[src/rtl/instruction_fetch.sv]
// Instruction-fetch stage: owns the program counter, issues instruction-memory
// requests over a ready handshake, and loads the IF/ID pipeline register while
// honouring stall, flush and branch/jump redirect from later stages.
module instruction_fetch #(
   parameter logic [31:0] RESET_PC  = 32'h0000_0000,
   parameter logic [31:0] NOP_INSTR = 32'h0000_0000
) (
   input  logic        clk,
   input  logic        reset,
   output logic [31:0] pc,
   input  logic [31:0] seq_pc,
   output logic [31:0] imem_addr,
   output logic        imem_req,
   input  logic        imem_ready,
   input  logic [31:0] imem_rdata,
   input  logic        stall,
   input  logic        flush,
   input  logic        redirect,
   input  logic [31:0] redirect_pc,
   output logic [31:0] if_id_instr,
   output logic [31:0] if_id_pc4,
   output logic        if_id_valid
);

   // IDLE: one quiet cycle after reset. FETCH: normal fetching.
   // DROP: an access is in flight whose word must be thrown away once it lands.
   typedef enum logic [1:0] {IDLE, FETCH, DROP} state_t;

   state_t      state;
   state_t      state_nxt;
   logic [31:0] pc_q;
   logic [31:0] pc_nxt;
   logic [31:0] pending_pc;
   logic [31:0] pending_nxt;
   logic        accept;

   assign pc        = pc_q;
   assign imem_addr = pc_q;

   // A fetched word is only kept when the handshake completes in FETCH and no
   // redirect makes it a wrong-path instruction.
   assign accept = (state == FETCH) && imem_req && imem_ready && !redirect;

   // Next-state, next-PC and request generation.
   always_comb begin
      state_nxt   = state;
      pc_nxt      = pc_q;
      pending_nxt = pending_pc;
      imem_req    = 1'b0;
      case (state)
         IDLE: begin
            state_nxt = FETCH;
         end
         FETCH: begin
            imem_req = !stall;
            if (redirect) begin
               // A request that cannot complete this cycle must still be
               // finished on the bus before the target can be fetched.
               if (!stall && !imem_ready) begin
                  pending_nxt = redirect_pc;
                  state_nxt   = DROP;
               end else begin
                  pc_nxt = redirect_pc;
               end
            end else if (!stall && imem_ready) begin
               pc_nxt = seq_pc;
            end
         end
         DROP: begin
            // The outstanding access is held regardless of stall so the
            // address stays stable until memory answers.
            imem_req = 1'b1;
            if (redirect) begin
               pending_nxt = redirect_pc;
            end
            if (imem_ready) begin
               pc_nxt    = redirect ? redirect_pc : pending_pc;
               state_nxt = FETCH;
            end
         end
         default: begin
            state_nxt = IDLE;
         end
      endcase
   end

   // State, PC and pending-target registers.
   always_ff @(posedge clk) begin
      if (reset) begin
         state      <= IDLE;
         pc_q       <= RESET_PC;
         pending_pc <= 32'h0000_0000;
      end else begin
         state      <= state_nxt;
         pc_q       <= pc_nxt;
         pending_pc <= pending_nxt;
      end
   end

   // IF/ID register: reset > flush > stall hold > accept > bubble.
   always_ff @(posedge clk) begin
      if (reset) begin
         if_id_instr <= NOP_INSTR;
         if_id_pc4   <= 32'h0000_0000;
         if_id_valid <= 1'b0;
      end else if (flush) begin
         if_id_instr <= NOP_INSTR;
         if_id_valid <= 1'b0;
      end else if (stall) begin
         if_id_instr <= if_id_instr;
         if_id_pc4   <= if_id_pc4;
         if_id_valid <= if_id_valid;
      end else if (accept) begin
         if_id_instr <= imem_rdata;
         if_id_pc4   <= seq_pc;
         if_id_valid <= 1'b1;
      end else begin
         if_id_valid <= 1'b0;
      end
   end

endmodule

[config.mk]
export PLATFORM = ihp-sg13g2
export DESIGN_NAME = instruction_fetch
export DESIGN_NICKNAME = d
export VERILOG_FILES = /design/src/rtl/instruction_fetch.sv
export SDC_FILE = /design/constraint.sdc
export NUM_CORES = 1
export LEC_CHECK = 0
export ABC_AREA = 0
export BUFFER_PORTS_ARGS = -buffer_cell sg13g2_buf_2
export CAP_MARGIN = 30
export CORE_ASPECT_RATIO = 0.7
export CORE_MARGIN = 25
export CORE_UTILIZATION = 58
export CTS_CLUSTER_DIAMETER = 200
export CTS_CLUSTER_SIZE = 8
export DETAILED_ROUTE_END_ITERATION = 8
export GPL_ROUTABILITY_DRIVEN = 0
export GPL_TIMING_DRIVEN = 0
export PLACE_DENSITY_LB_ADDON = 0.1
export SETUP_SLACK_MARGIN = 0.5
export SYNTH_ARGS = -nofsm -noshare
export SYNTH_HDL_FRONTEND = slang
export SYNTH_SLANG_ARGS = --single-unit
[constraint.sdc]
create_clock -name clk -period 1.8 [get_ports clk]
set_input_delay 0.36 -clock clk [delete_from_list [all_inputs] [get_ports clk]]
set_output_delay 0.36 -clock clk [all_outputs]
set_load 0.005 [all_outputs]
== Word level (Yosys, flattened, before mapping) ==
Cells that the tools add are included.
Word-level totals
  register bits: 131
  input port bits: 102
Operators by class
  equality and inequality tests: 7
  muxes and demuxes: 15
  bitwise operators: 2
  reductions and logical operators: 16
Operators with widths (count)
  32-bit two-way mux: 7
  32-bit case mux with 2 select lines: 2
  3-bit AND reduction: 3
  2-bit two-way mux: 3
  2-bit case mux with 3 select lines: 1
  1-bit logical AND: 5
  2-bit != test (second input constant): 2
  4-bit AND reduction: 1
  1-bit zero test: 3
  3-bit by 2-bit != test with 1-bit output (second input constant): 1
  3-bit != test (second input constant): 1
  2-bit by 1-bit equality test with 1-bit output (second input constant): 1
  2-bit equality test (second input constant): 1
  2-bit zero test: 1
  2-bit by 1-bit != test with 1-bit output (second input constant): 1
  1-bit NOT: 2
  1-bit case mux with 2 select lines: 1
  2-bit AND reduction: 1
  2-bit nonzero test: 1
  2-bit OR reduction: 1
  1-bit two-way mux: 1

== Depth between registers and ports, before layout ==
Gate-level depths: netlist of run 1.
  depth after elaboration: 6
  mapped depth: 8

== Worst setup path before layout of run 1 ==
Ideal clock, no wire load.
  kind: input port to flip-flop
  start point: input port stall
  end point: register if_id_pc4[10]
  library setup time: 0.128 ns
  data arrival time: 1.102 ns
  required time: 1.672 ns
  path slack: 0.569 ns
  stages: 6
  buffers on the path: 2
  path through: nand2b_2 > buf_8 > nor4_2 > buf_8 > nand2_2 > a21oi_2
On the way
  cells in the longest elaborated chain, start to end: 6
Ends and longest elaborated chain
  start, declared: RTL line 16  | input logic stall,
  1-bit zero test: RTL line 55  | imem_req = !stall;
  1-bit case mux with 2 select lines: RTL line 50  | case (state)
  1-bit logical AND (3 in a row): RTL line 42  | assign accept = (state == FETCH) && imem_req && imem_ready && !redirect;
  3-bit AND reduction (no source line) (*)
  end signal, assigned: RTL line 111  | if_id_pc4 <= if_id_pc4;
  end signal, assigned: RTL line 115  | if_id_pc4 <= seq_pc;
  end, declared: RTL line 21  | output logic [31:0] if_id_pc4,
Mark *: on every way between the ends. The rest lies on a longest branch, timed or not.
A chain may end at the register's enable or synchronous reset.

== Final worst setup path of run 1 ==
  start point: register state[1]
  end point: register pc_q[2], in the netlist imem_addr[2]
On the way
  cells in the longest elaborated chain, start to end: 3
Ends and longest elaborated chain
  start, declared: RTL line 29  | state_t state;
  start signal, assigned: RTL line 94  | state <= state_nxt;
  2-bit by 1-bit equality test with 1-bit output or 2-bit equality test (tied branches): RTL line 50
  3-bit != test (no source line), or another cell as far along
  4-bit AND reduction (no source line)
  end signal, assigned: RTL line 95  | pc_q <= pc_nxt;
  end, declared: RTL line 31  | logic [31:0] pc_q;
Parallel ways exist; a longest one is shown, timed or not.

==> results.yml, run 1 <==
floorplan:
  die_h_um: 177
  nWellTaps: 0
  initial_utilization_pct: 59.3
  ios: 232
  die_w_um: 231
  core_area_um2: 22500
  die_area_um2: 40900
  rows: 33
sta:
  setup_viol: 0
  worstMarginPinSlew_ns: 0.297
  drv_fanout: 1
  slew_limit_fails: 0
  totalNegativeSetupSlack_ns: 0
  finalHoldViolations: 0
  clock-skew-final_ns: 0.0106
  timing.final.crit_period_ns: 1.62
  grt_setup_unrepaired: "yes"
  fmax_ghz: 0.616
  final_min_period_over_clock_period_pct: 90.2
  setup_slack_ns: 0.176
  relSlewSlack_pct: 88.1
clock_network:
  cts_inserted_buffers: 49
  h-tree-depth: 5
  postCtsHoldBufs: 0
  cts.clk_slew.worst_paths_ns: 0.03
  tritoncts: "done"
  clock_sinks: 131
  clk_latency_ns: 0.37
  cts_root_buf: "buf_8"
  clockBufferDepth: 3
drt:
  dr.pass1.iters: 4
  detailroute.via_count: 9034
  post-route-drc-count: 0
  wire_per_inst_um: 35.6
  antenna_left: 0
  drt-vias-per-instance: 6.56
  detailed_route_wire_length_um: 49000
  detailed_router_s_first_iteration_violation_count: 881
global_route:
  groute.usage.overall_pct: 13.9
  antenna_found_initial: 0
  grt_first_pass_wirelength_um: 64500
  maximum_number_of_pins_on_one_net_before_global_route_repair: 17
  grt_pass1_vias: 8377
  grt_overflow_total: 0
status:
  run_status: "finished, violations left"
  failed_checks: "fanout limit"
min_path:
  worstHoldPathType: "input port to register"
setup_path:
  worst_path_dominant_cell_family: "buffers and inverters"
  timing.critical_path.from_type: "register"
  cp_slowest_stage_delay_ns: 0.20
  crit_path_frequent_cell: "buf_4"
  cell_chain_critical_path: "buf_8 -> buf_16 -> buf_1 -> buf_16 -> nor2b_1 -> a22oi_1 -> buf_4 -> buf_8 -> buf_8 -> buf_4 -> buf_4 -> buf_4 -> nand2_1 -> a21oi_1"
  cp.arrival_ns: 1.85
  rrSetupSlack_ns: 0.18
  cp_data_required_time_ns: 2.03
  worst-setup-path-type: "register to register"
  critical_path.endpoint_type: "register"
  worst-path-buf-inv: 10
  critPathMaxFanout: 8
  slowest_stage: "dfrbpq_2"
synthesis:
  syn_inst: 858
  avg_synthesized_cell_area_um2: 15.6
  yosysWarningCount: 1
  synth_cell_types: 25
  syn_area_um2: 13300
  proportion_of_synthesized_chip_area_in_sequential_cells_pct: 48.1
  postSynthRegisterBits: 131
power_and_ir_drop:
  power.density_cell_area_nw_per_um2: 444
  fin_total_pwr_mw: 8.64
  cellLeakagePower_nw: 371
  total_switching_power_mw: 1.62
  power.sequential.fraction_pct: 47.7
  swShare_pct: 18.8
  power.share.clock_pct: 43.8
  p_int_mw: 7.02
  vdd_drop_max_mv: 17.5
  p_comb_share_pct: 8.5
place:
  post-place-cells: 1304
  io_buffer_count: 229
  place.detailed.hpwl_um: 33100
  post_place_worst_slack_ns: -0.259
cells_and_area:
  layout_cell_share_with_drive_strength_beyond_1_pct: 32.4
  layout.cells.most_common_list: "buf_2 (274), buf_1 (139), tiehi (131)"
  n_antenna_cell: 0
  area_growth_from_synthesis_to_layout_pct: 45.7
  layout.cells.most_common: "buf_2"
  finalNonFillerCells: 1378
  layout.filler_cells: 771
  finalNetCount: 1479
job:
  cap_viol_max_count: 0
-- stage by stage --
| stage | hold WS (ns) | instance area [um^2] | util [%] |
|---|---|---|---|
| floorplan | 0.285 | 14300 | - |
| global placement | 0.287 | 16400 | 72.7 |
| detailed placement | 0.294 | 17000 | 75.5 |
| CTS | 0.139 | 18900 | 84.0 |
| global route | 0.126 | 19400 | 86.3 |
| finish | 0.157 | 19400 | 86.3 |
-- path summary, 6_finish.rpt --
check	start	end	cells after the start
worst max register to register	state[1]$_SDFFE_PP0P_	imem_addr[2]$_SDFFE_PP0P_	14
worst min register to register	if_id_instr[12]$_SDFFE_PP0P_	if_id_instr[12]$_SDFFE_PP0P_	2
worst max-delay path	state[1]$_SDFFE_PP0P_	imem_addr[2]$_SDFFE_PP0P_	14
worst min-delay path	imem_rdata[13]	if_id_instr[13]$_SDFFE_PP0P_	3
-- worst reg2reg max path, stage by stage (launching register included) --
cell      delay, ns
dfrbpq_2       0.20
buf_8          0.08
buf_16         0.06
buf_1          0.12
buf_16         0.11
nor2b_1        0.03
a22oi_1        0.08
buf_4          0.12
buf_8          0.09
buf_8          0.08
buf_4          0.11
buf_4          0.11
buf_4          0.13
nand2_1        0.07
a21oi_1        0.08
-- registers in the layout, summed over array words and instances, names as in the netlist --
signal,cells
if_id_instr,32
if_id_pc4,32
imem_addr,32
pending_pc,32
state,2
if_id_valid,1
-- metal layers --
metal   part of all wire [%]  GRT usage (%)  routed length [um]  up-vias
Metal3                    42           21.7               20300      839
Metal2                    45           34.3               22100     4131
Metal1                     -              -                   -     4005
Metal4                    12          0.990                5930       59
Metal5                   1.3          0.293                 632        -
-- cells in the mapped netlist, drive strengths merged --
| cell | n | area share [%] |
|---|---|---|
| dfrbpq | 131 | 48 |
| nand2 | 128 | 7.8 |
| buf | 125 | 8.3 |
| a21oi | 97 | 7.8 |
| nand4 | 96 | 7.8 |
| nor3 | 69 | 4.7 |
| nand3 | 62 | 4.2 |
| nand2b | 35 | 2.5 |
| nor2 | 35 | 1.9 |
| or4 | 35 | 3.8 |
| or2 | 31 | 2.1 |
| inv | 5 | 0.20 |
| nor2b | 3 | 0.20 |
| o21ai | 2 | 0.14 |
| a22oi | 1 | 0.081 |
| mux2 | 1 | 0.15 |
| nor4 | 1 | 0.16 |
| tiehi | 1 | 0.054 |
-- repair_timing --
action / in CTS / in global routing
resized for setup: 67 / 57
setup endpoints to repair: 120 / 119
setup buffers: 12 / 10
pin swaps: 3 / 17
-- layout make-up --
class / count / area, um^2 / share of cell area [%]
multi-input cells: 596 / 5830 / 30.0
tie cells: 131 / 951 / 4.89
repair buffers: 338 / 3460 / 17.8
inverters: 5 / 27.2 / 0.140
plain buffers: 125 / 1230 / 6.35
clock inverters: 3 / 16.3 / 0.0840
clock buffers: 49 / 1500 / 7.74
flip-flops and latches: 131 / 6420 / 33.0
-- kinds of logic after synthesis --
kind of cell	after synthesis	synth area share, %
and+or+nand+nor	495	35.2
buffers and inverters	130	8.46
DFF	131	48.1
muxes	1	0.150
other	1	0.0544
AOI/OAI and AO/OA	100	8.04
-- power groups by stage --
stage / combinational, mW / sequential, mW / clock (mW)
detailed placement: 0.614 / 4.14 / 0
CTS: 0.647 / 4.11 / 3.73
floorplan: 0.298 / 4.13 / 0
global placement: 0.559 / 4.14 / 0
finish: 0.734 / 4.12 / 3.79
global route: 0.779 / 4.12 / 3.91
Power figures use the tool's default switching activity.
==> inputs of run 2 (changes only) <==
--- a/config.mk
+++ b/config.mk
@@ -10,14 +10,14 @@
 export CAP_MARGIN = 30
 export CORE_ASPECT_RATIO = 0.7
 export CORE_MARGIN = 25
-export CORE_UTILIZATION = 58
+export CORE_UTILIZATION = 55
 export CTS_CLUSTER_DIAMETER = 200
 export CTS_CLUSTER_SIZE = 8
 export DETAILED_ROUTE_END_ITERATION = 8
 export GPL_ROUTABILITY_DRIVEN = 0
 export GPL_TIMING_DRIVEN = 0
-export PLACE_DENSITY_LB_ADDON = 0.1
-export SETUP_SLACK_MARGIN = 0.5
+export PLACE_DENSITY = 0.84
+export SETUP_SLACK_MARGIN = 0.1
 export SYNTH_ARGS = -nofsm -noshare
 export SYNTH_HDL_FRONTEND = slang
 export SYNTH_SLANG_ARGS = --single-unit
==> results.yml, run 2 (synthesized netlist as in run 1, its figures left out) <==
cells_and_area:
  multiInputGateArea_um2: 5790
  layout.cells.most_common_list: "buf_2 (266), buf_1 (162), tiehi (131)"
  layout.area.seq_um2: 6420
  layout.cells.most_common: "buf_2"
  stdcell_area_um2: 18600
  layout_cell_share_with_drive_strength_beyond_1_pct: 29.3
  layout.core_utilization_pct: 78.3
  layout.filler_cells: 1017
  n_antenna_cell: 0
  area_growth_from_synthesis_to_layout_pct: 39.6
  finalNetCount: 1461
  finalNonFillerCells: 1360
sta:
  totalNegativeSetupSlack_ns: 0
  grt_setup_unrepaired: "no"
  setup_viol: 0
  drv_fanout: 1
  worstMarginPinSlew_ns: 0.287
  setup_slack_ns: 0.195
  finalHoldViolations: 0
  fmax_ghz: 0.623
  relSlewSlack_pct: 88.5
  final_min_period_over_clock_period_pct: 89.2
  clock-skew-final_ns: 0.00471
  fin_worst_hold_slack_ns: 0.165
  slew_limit_fails: 0
  timing.final.crit_period_ns: 1.61
power_and_ir_drop:
  vdd_drop_max_mv: 5.59
  power.density_cell_area_nw_per_um2: 456
  cellLeakagePower_nw: 458
  fin_total_pwr_mw: 8.50
setup_path:
  worst-r2r-cell-count: 12
  cp_slowest_stage_delay_ns: 0.19
  timing.critical_path.from_type: "register"
  worst-setup-path-type: "register to output port"
  worst_path_dominant_cell_family: "buffers and inverters"
  crit_path_frequent_cell: "buf_8"
  critical_path.endpoint_type: "output port"
  cell_chain_critical_path: "buf_8 -> buf_8 -> nand2b_1 -> buf_2 -> buf_8 -> buf_8 -> buf_8 -> o21ai_1 -> buf_2"
  cp_data_required_time_ns: 1.44
  slowest_stage: "dfrbpq_2"
  cp.arrival_ns: 1.25
  critical_path_depth: 9
  critPathMaxFanout: 8
  worst-path-buf-inv: 7
place:
  post-place-cells: 1304
  placed_cell_area_um2: 17000
  io_buffer_count: 229
  post_place_worst_slack_ns: -0.208
  place.detailed.hpwl_um: 32500
floorplan:
  core_area_um2: 23800
  die_h_um: 180
  ios: 232
  rows: 34
  initial_utilization_pct: 56.0
  nWellTaps: 0
  die_w_um: 236
  die_area_um2: 42600
drt:
  drt-vias-per-instance: 5.97
  detailed_route_wire_length_um: 40700
  detailed_router_s_first_iteration_violation_count: 568
  post-route-drc-count: 0
  dr.pass1.iters: 5
  detailroute.via_count: 8120
  antenna_left: 0
  wire_per_inst_um: 30.0
global_route:
  grt_first_pass_wirelength_um: 60500
  antenna_found_initial: 0
  groute.usage.overall_pct: 12.4
  grt_pass1_vias: 8173
  maximum_number_of_pins_on_one_net_before_global_route_repair: 17
  grt_overflow_total: 0
clock_network:
  clock_sinks: 131
  cts_inserted_buffers: 49
  clk_latency_ns: 0.37
  postCtsHoldBufs: 0
  clockBufferDepth: 3
  h-tree-depth: 5
  tritoncts: "done"
  cts.clk_slew.worst_paths_ns: 0.02
  cts_root_buf: "buf_8"
min_path:
  hold-path-cell-count: 3
  worstHoldPathType: "input port to register"
status:
  failed_checks: "fanout limit"
  run_status: "finished, violations left"
job:
  cap_viol_max_count: 0
-- run 2: worst paths after layout --
path / startpoint / to / slack (ns)
setup / recovery: state[1]$_SDFFE_PP0P_ / imem_req / 0.19
hold / removal: imem_rdata[10] / if_id_instr[10]$_SDFFE_PP0P_ / 0.17
setup reg to reg: state[1]$_SDFFE_PP0P_ / imem_addr[10]$_SDFFE_PP0P_ / 0.27
hold reg to reg: if_id_instr[25]$_SDFFE_PP0P_ / if_id_instr[25]$_SDFFE_PP0P_ / 0.30
-- run 2: area by class of cell --
class	instances	share of cell area, %
Tie cell	131	5.10
Multi-Input combinational cell	596	31.1
Timing Repair Buffer	320	15.0
Buffer	125	6.05
Inverter	5	0.146
Clock buffer	49	8.07
Sequential cell	131	34.4
Clock inverter	3	0.0876
-- run 2: report_power, final --
group	total (mW)	switching, mW	internal (mW)
Sequential	4.12	0.0457	4.07
Combinational	0.637	0.369	0.267
Clock	3.75	1.11	2.63
Total	8.50	1.53	6.97
-- run 2: worst reg2reg max path, stage delays in order (launching register included) --
cell	delay [ns]
dfrbpq_2	0.19
buf_8	0.07
buf_8	0.07
nor2b_1	0.04
a22oi_1	0.08
buf_4	0.13
buf_2	0.15
buf_8	0.11
buf_2	0.12
buf_4	0.13
buf_2	0.14
nand2_1	0.07
a21oi_1	0.08
-- run 2: routing by layer --
| metal | wire length, um | part of all wire [%] | GRT usage [%] |
|---|---|---|---|
| Metal5 | 156 | 0.38 | 0 |
| Metal2 | 19800 | 49 | 29.7 |
| Metal4 | 2400 | 5.9 | 0.565 |
| Metal3 | 18400 | 45 | 20.2 |
-- run 2: repair_timing --
| action | in CTS | in global routing |
|---|---|---|
| gates resized for setup | 11 | 7 |
| pin swaps | 0 | 1 |
| setup buffers | 0 | 4 |
| endpoints found under the hold margin | 0 | 0 |
| endpoints found under the setup margin | 25 | 43 |
==> inputs of run 3 (changes only) <==
--- a/config.mk
+++ b/config.mk
@@ -8,7 +8,7 @@
 export ABC_AREA = 0
 export BUFFER_PORTS_ARGS = -buffer_cell sg13g2_buf_2
 export CAP_MARGIN = 30
-export CORE_ASPECT_RATIO = 0.7
+export CORE_ASPECT_RATIO = 0.6
 export CORE_MARGIN = 25
 export CORE_UTILIZATION = 55
 export CTS_CLUSTER_DIAMETER = 200
@@ -17,7 +17,9 @@
 export GPL_ROUTABILITY_DRIVEN = 0
 export GPL_TIMING_DRIVEN = 0
 export PLACE_DENSITY = 0.84
+export REMOVE_ABC_BUFFERS = 1
 export SETUP_SLACK_MARGIN = 0.1
+export SLEW_MARGIN = 20
 export SYNTH_ARGS = -nofsm -noshare
 export SYNTH_HDL_FRONTEND = slang
 export SYNTH_SLANG_ARGS = --single-unit
==> results.yml, run 3 (synthesized netlist as in run 1, its figures left out) <==
global_route:
  grt_first_pass_wirelength_um: 56700
  antenna_found_initial: 0
  groute.usage.overall_pct: 11.6
  grt_pass1_vias: 7743
  maximum_number_of_pins_on_one_net_before_global_route_repair: 17
  grt_overflow_total: 0
floorplan:
  die_w_um: 251
  die_area_um2: 42900
  nWellTaps: 0
  initial_utilization_pct: 56.8
  die_h_um: 171
  rows: 31
  core_area_um2: 23500
  ios: 232
min_path:
  hold_end: "if_id_pc4[24]$_SDFFE_PP0P_"
  worstHoldPathType: "input port to register"
  hold-path-cell-count: 3
  hold_start: "seq_pc[24]"
cells_and_area:
  layout_cell_share_with_drive_strength_beyond_1_pct: 28.2
  finalNetCount: 1386
  multiInputGateArea_um2: 5800
  layout.filler_cells: 1051
  area_growth_from_synthesis_to_layout_pct: 33.8
  layout.cells.most_common: "buf_2"
  layout.cells.most_common_list: "buf_2 (245), dfrbpq_1 (131), tiehi (131)"
  layout.area.seq_um2: 6420
  n_antenna_cell: 0
  layout.core_utilization_pct: 76.0
drt:
  antenna_left: 0
  detailroute.via_count: 7760
  post-route-drc-count: 0
  drt-vias-per-instance: 6.04
  detailed_route_wire_length_um: 38600
  detailed_router_s_first_iteration_violation_count: 774
  wire_per_inst_um: 30.1
  dr.pass1.iters: 5
setup_path:
  slowest_stage: "dfrbpq_1"
  worst-r2r-cell-count: 8
  cp.arrival_ns: 1.83
  r2r_end: "imem_addr[22]$_SDFFE_PP0P_"
  critical_path.endpoint_type: "register"
  rrSetupSlack_ns: 0.20
  cp_slowest_stage_delay_ns: 0.23
  critPathMaxFanout: 8
  cp_data_required_time_ns: 2.02
  worst-setup-path-type: "register to register"
  crit_path_frequent_cell: "buf_1"
  cell_chain_critical_path: "buf_4 -> nor2b_1 -> buf_1 -> buf_1 -> buf_1 -> nor3_1 -> or4_1 -> a21oi_1"
  worst-path-buf-inv: 4
  worst_path_dominant_cell_family: "buffers and inverters"
  timing.critical_path.from_type: "register"
  r2r-start: "state[1]$_SDFFE_PP0P_"
clock_network:
  h-tree-depth: 5
  cts_inserted_buffers: 49
  clk_latency_ns: 0.36
  postCtsHoldBufs: 0
  clock_sinks: 131
  cts.clk_slew.worst_paths_ns: 0.03
  cts_root_buf: "buf_8"
  clockBufferDepth: 3
  tritoncts: "done"
sta:
  final_min_period_over_clock_period_pct: 89.1
  grt_setup_unrepaired: "no"
  worstMarginPinSlew_ns: 0.309
  totalNegativeSetupSlack_ns: 0
  slew_limit_fails: 0
  timing.final.crit_period_ns: 1.60
  drv_fanout: 1
  setup_viol: 0
  finalHoldViolations: 0
  fmax_ghz: 0.624
  relSlewSlack_pct: 87.7
  clock-skew-final_ns: 0.00488
power_and_ir_drop:
  vdd_drop_max_mv: 10.6
  cellLeakagePower_nw: 476
  power.density_cell_area_nw_per_um2: 473
place:
  io_buffer_count: 231
  place.detailed.hpwl_um: 30200
job:
  cap_viol_max_count: 0
status:
  failed_checks: "fanout limit"
  run_status: "finished, violations left"
==> run 3: changes by cell type in the layout (fill, tap and decap cells not counted) <==
cell / change
buf_1: -39
buf_2: -21
buf_8: -10
buf_4: -5
dfrbpq_1: +1
dfrbpq_2: -1
nand2b_1: -1
nand2b_2: +1
==> run 3: layout make-up <==
cell class	count	area share [%]
Multi-Input combinational cell	596	32.5
Clock inverter	3	0.0914
Inverter	5	0.152
Sequential cell	131	35.9
Tie cell	131	5.32
Timing Repair Buffer	370	17.6
Clock buffer	49	8.42
==> run 3: power by group <==
group | switching (mW) | internal [mW]
sequential | 0.0464 | 4.07
clock | 1.13 | 2.63
combinational | 0.337 | 0.227
==> run 3: repair_timing <==
item / 4_1_cts / 5_1_grt
gates resized for setup: 10 / 9
endpoints found under the setup margin: 36 / 13
setup buffers: 0 / 0
==> run 3: worst max path at each step <==
stage | startpoint | cells past startpoint | slack [ns] | to
global placement | redirect | 5 | -2.26 | imem_addr[11]$_SDFFE_PP0P_
detailed placement | redirect | 12 | -0.43 | imem_addr[0]$_SDFFE_PP0P_
CTS | state[1]$_SDFFE_PP0P_ | 6 | 0.11 | imem_req
global route | redirect | 11 | 0.11 | imem_addr[0]$_SDFFE_PP0P_
finish | state[1]$_SDFFE_PP0P_ | 8 | 0.20 | imem_addr[22]$_SDFFE_PP0P_
floorplan | stall | 4 | -0.88 | pending_pc[0]$_SDFFE_PP0P_
==> run 3: stage by stage <==
stage	power (mW)	hold slack, ns	worst slack, ns	cells	cell area [um^2]
2_1_floorplan	4.35	0.279	-0.878	863	13200
3_3_place_gp	4.63	0.287	-2.26	1094	15300
3_5_place_dp	4.69	0.289	-0.428	1234	16300
4_1_cts	8.42	0.143	0.114	1285	17800
5_1_grt	8.66	0.143	0.105	1285	17900
6_report	8.44	0.173	0.197	1285	17900
==> run 3: per-layer routing <==
layer,vias to the layer above,routed length (um),global-route usage (%)
Metal5,-,49,0
Metal3,305,15900,17.1
Metal2,3619,20900,30.4
Metal1,3828,-,-
Metal4,8,1800,0.267
==> run 3: tightest hold or removal path: stages <==
cell and delay, ns:
buf_2 0.07, nand2_2 0.03, a21oi_2 0.04
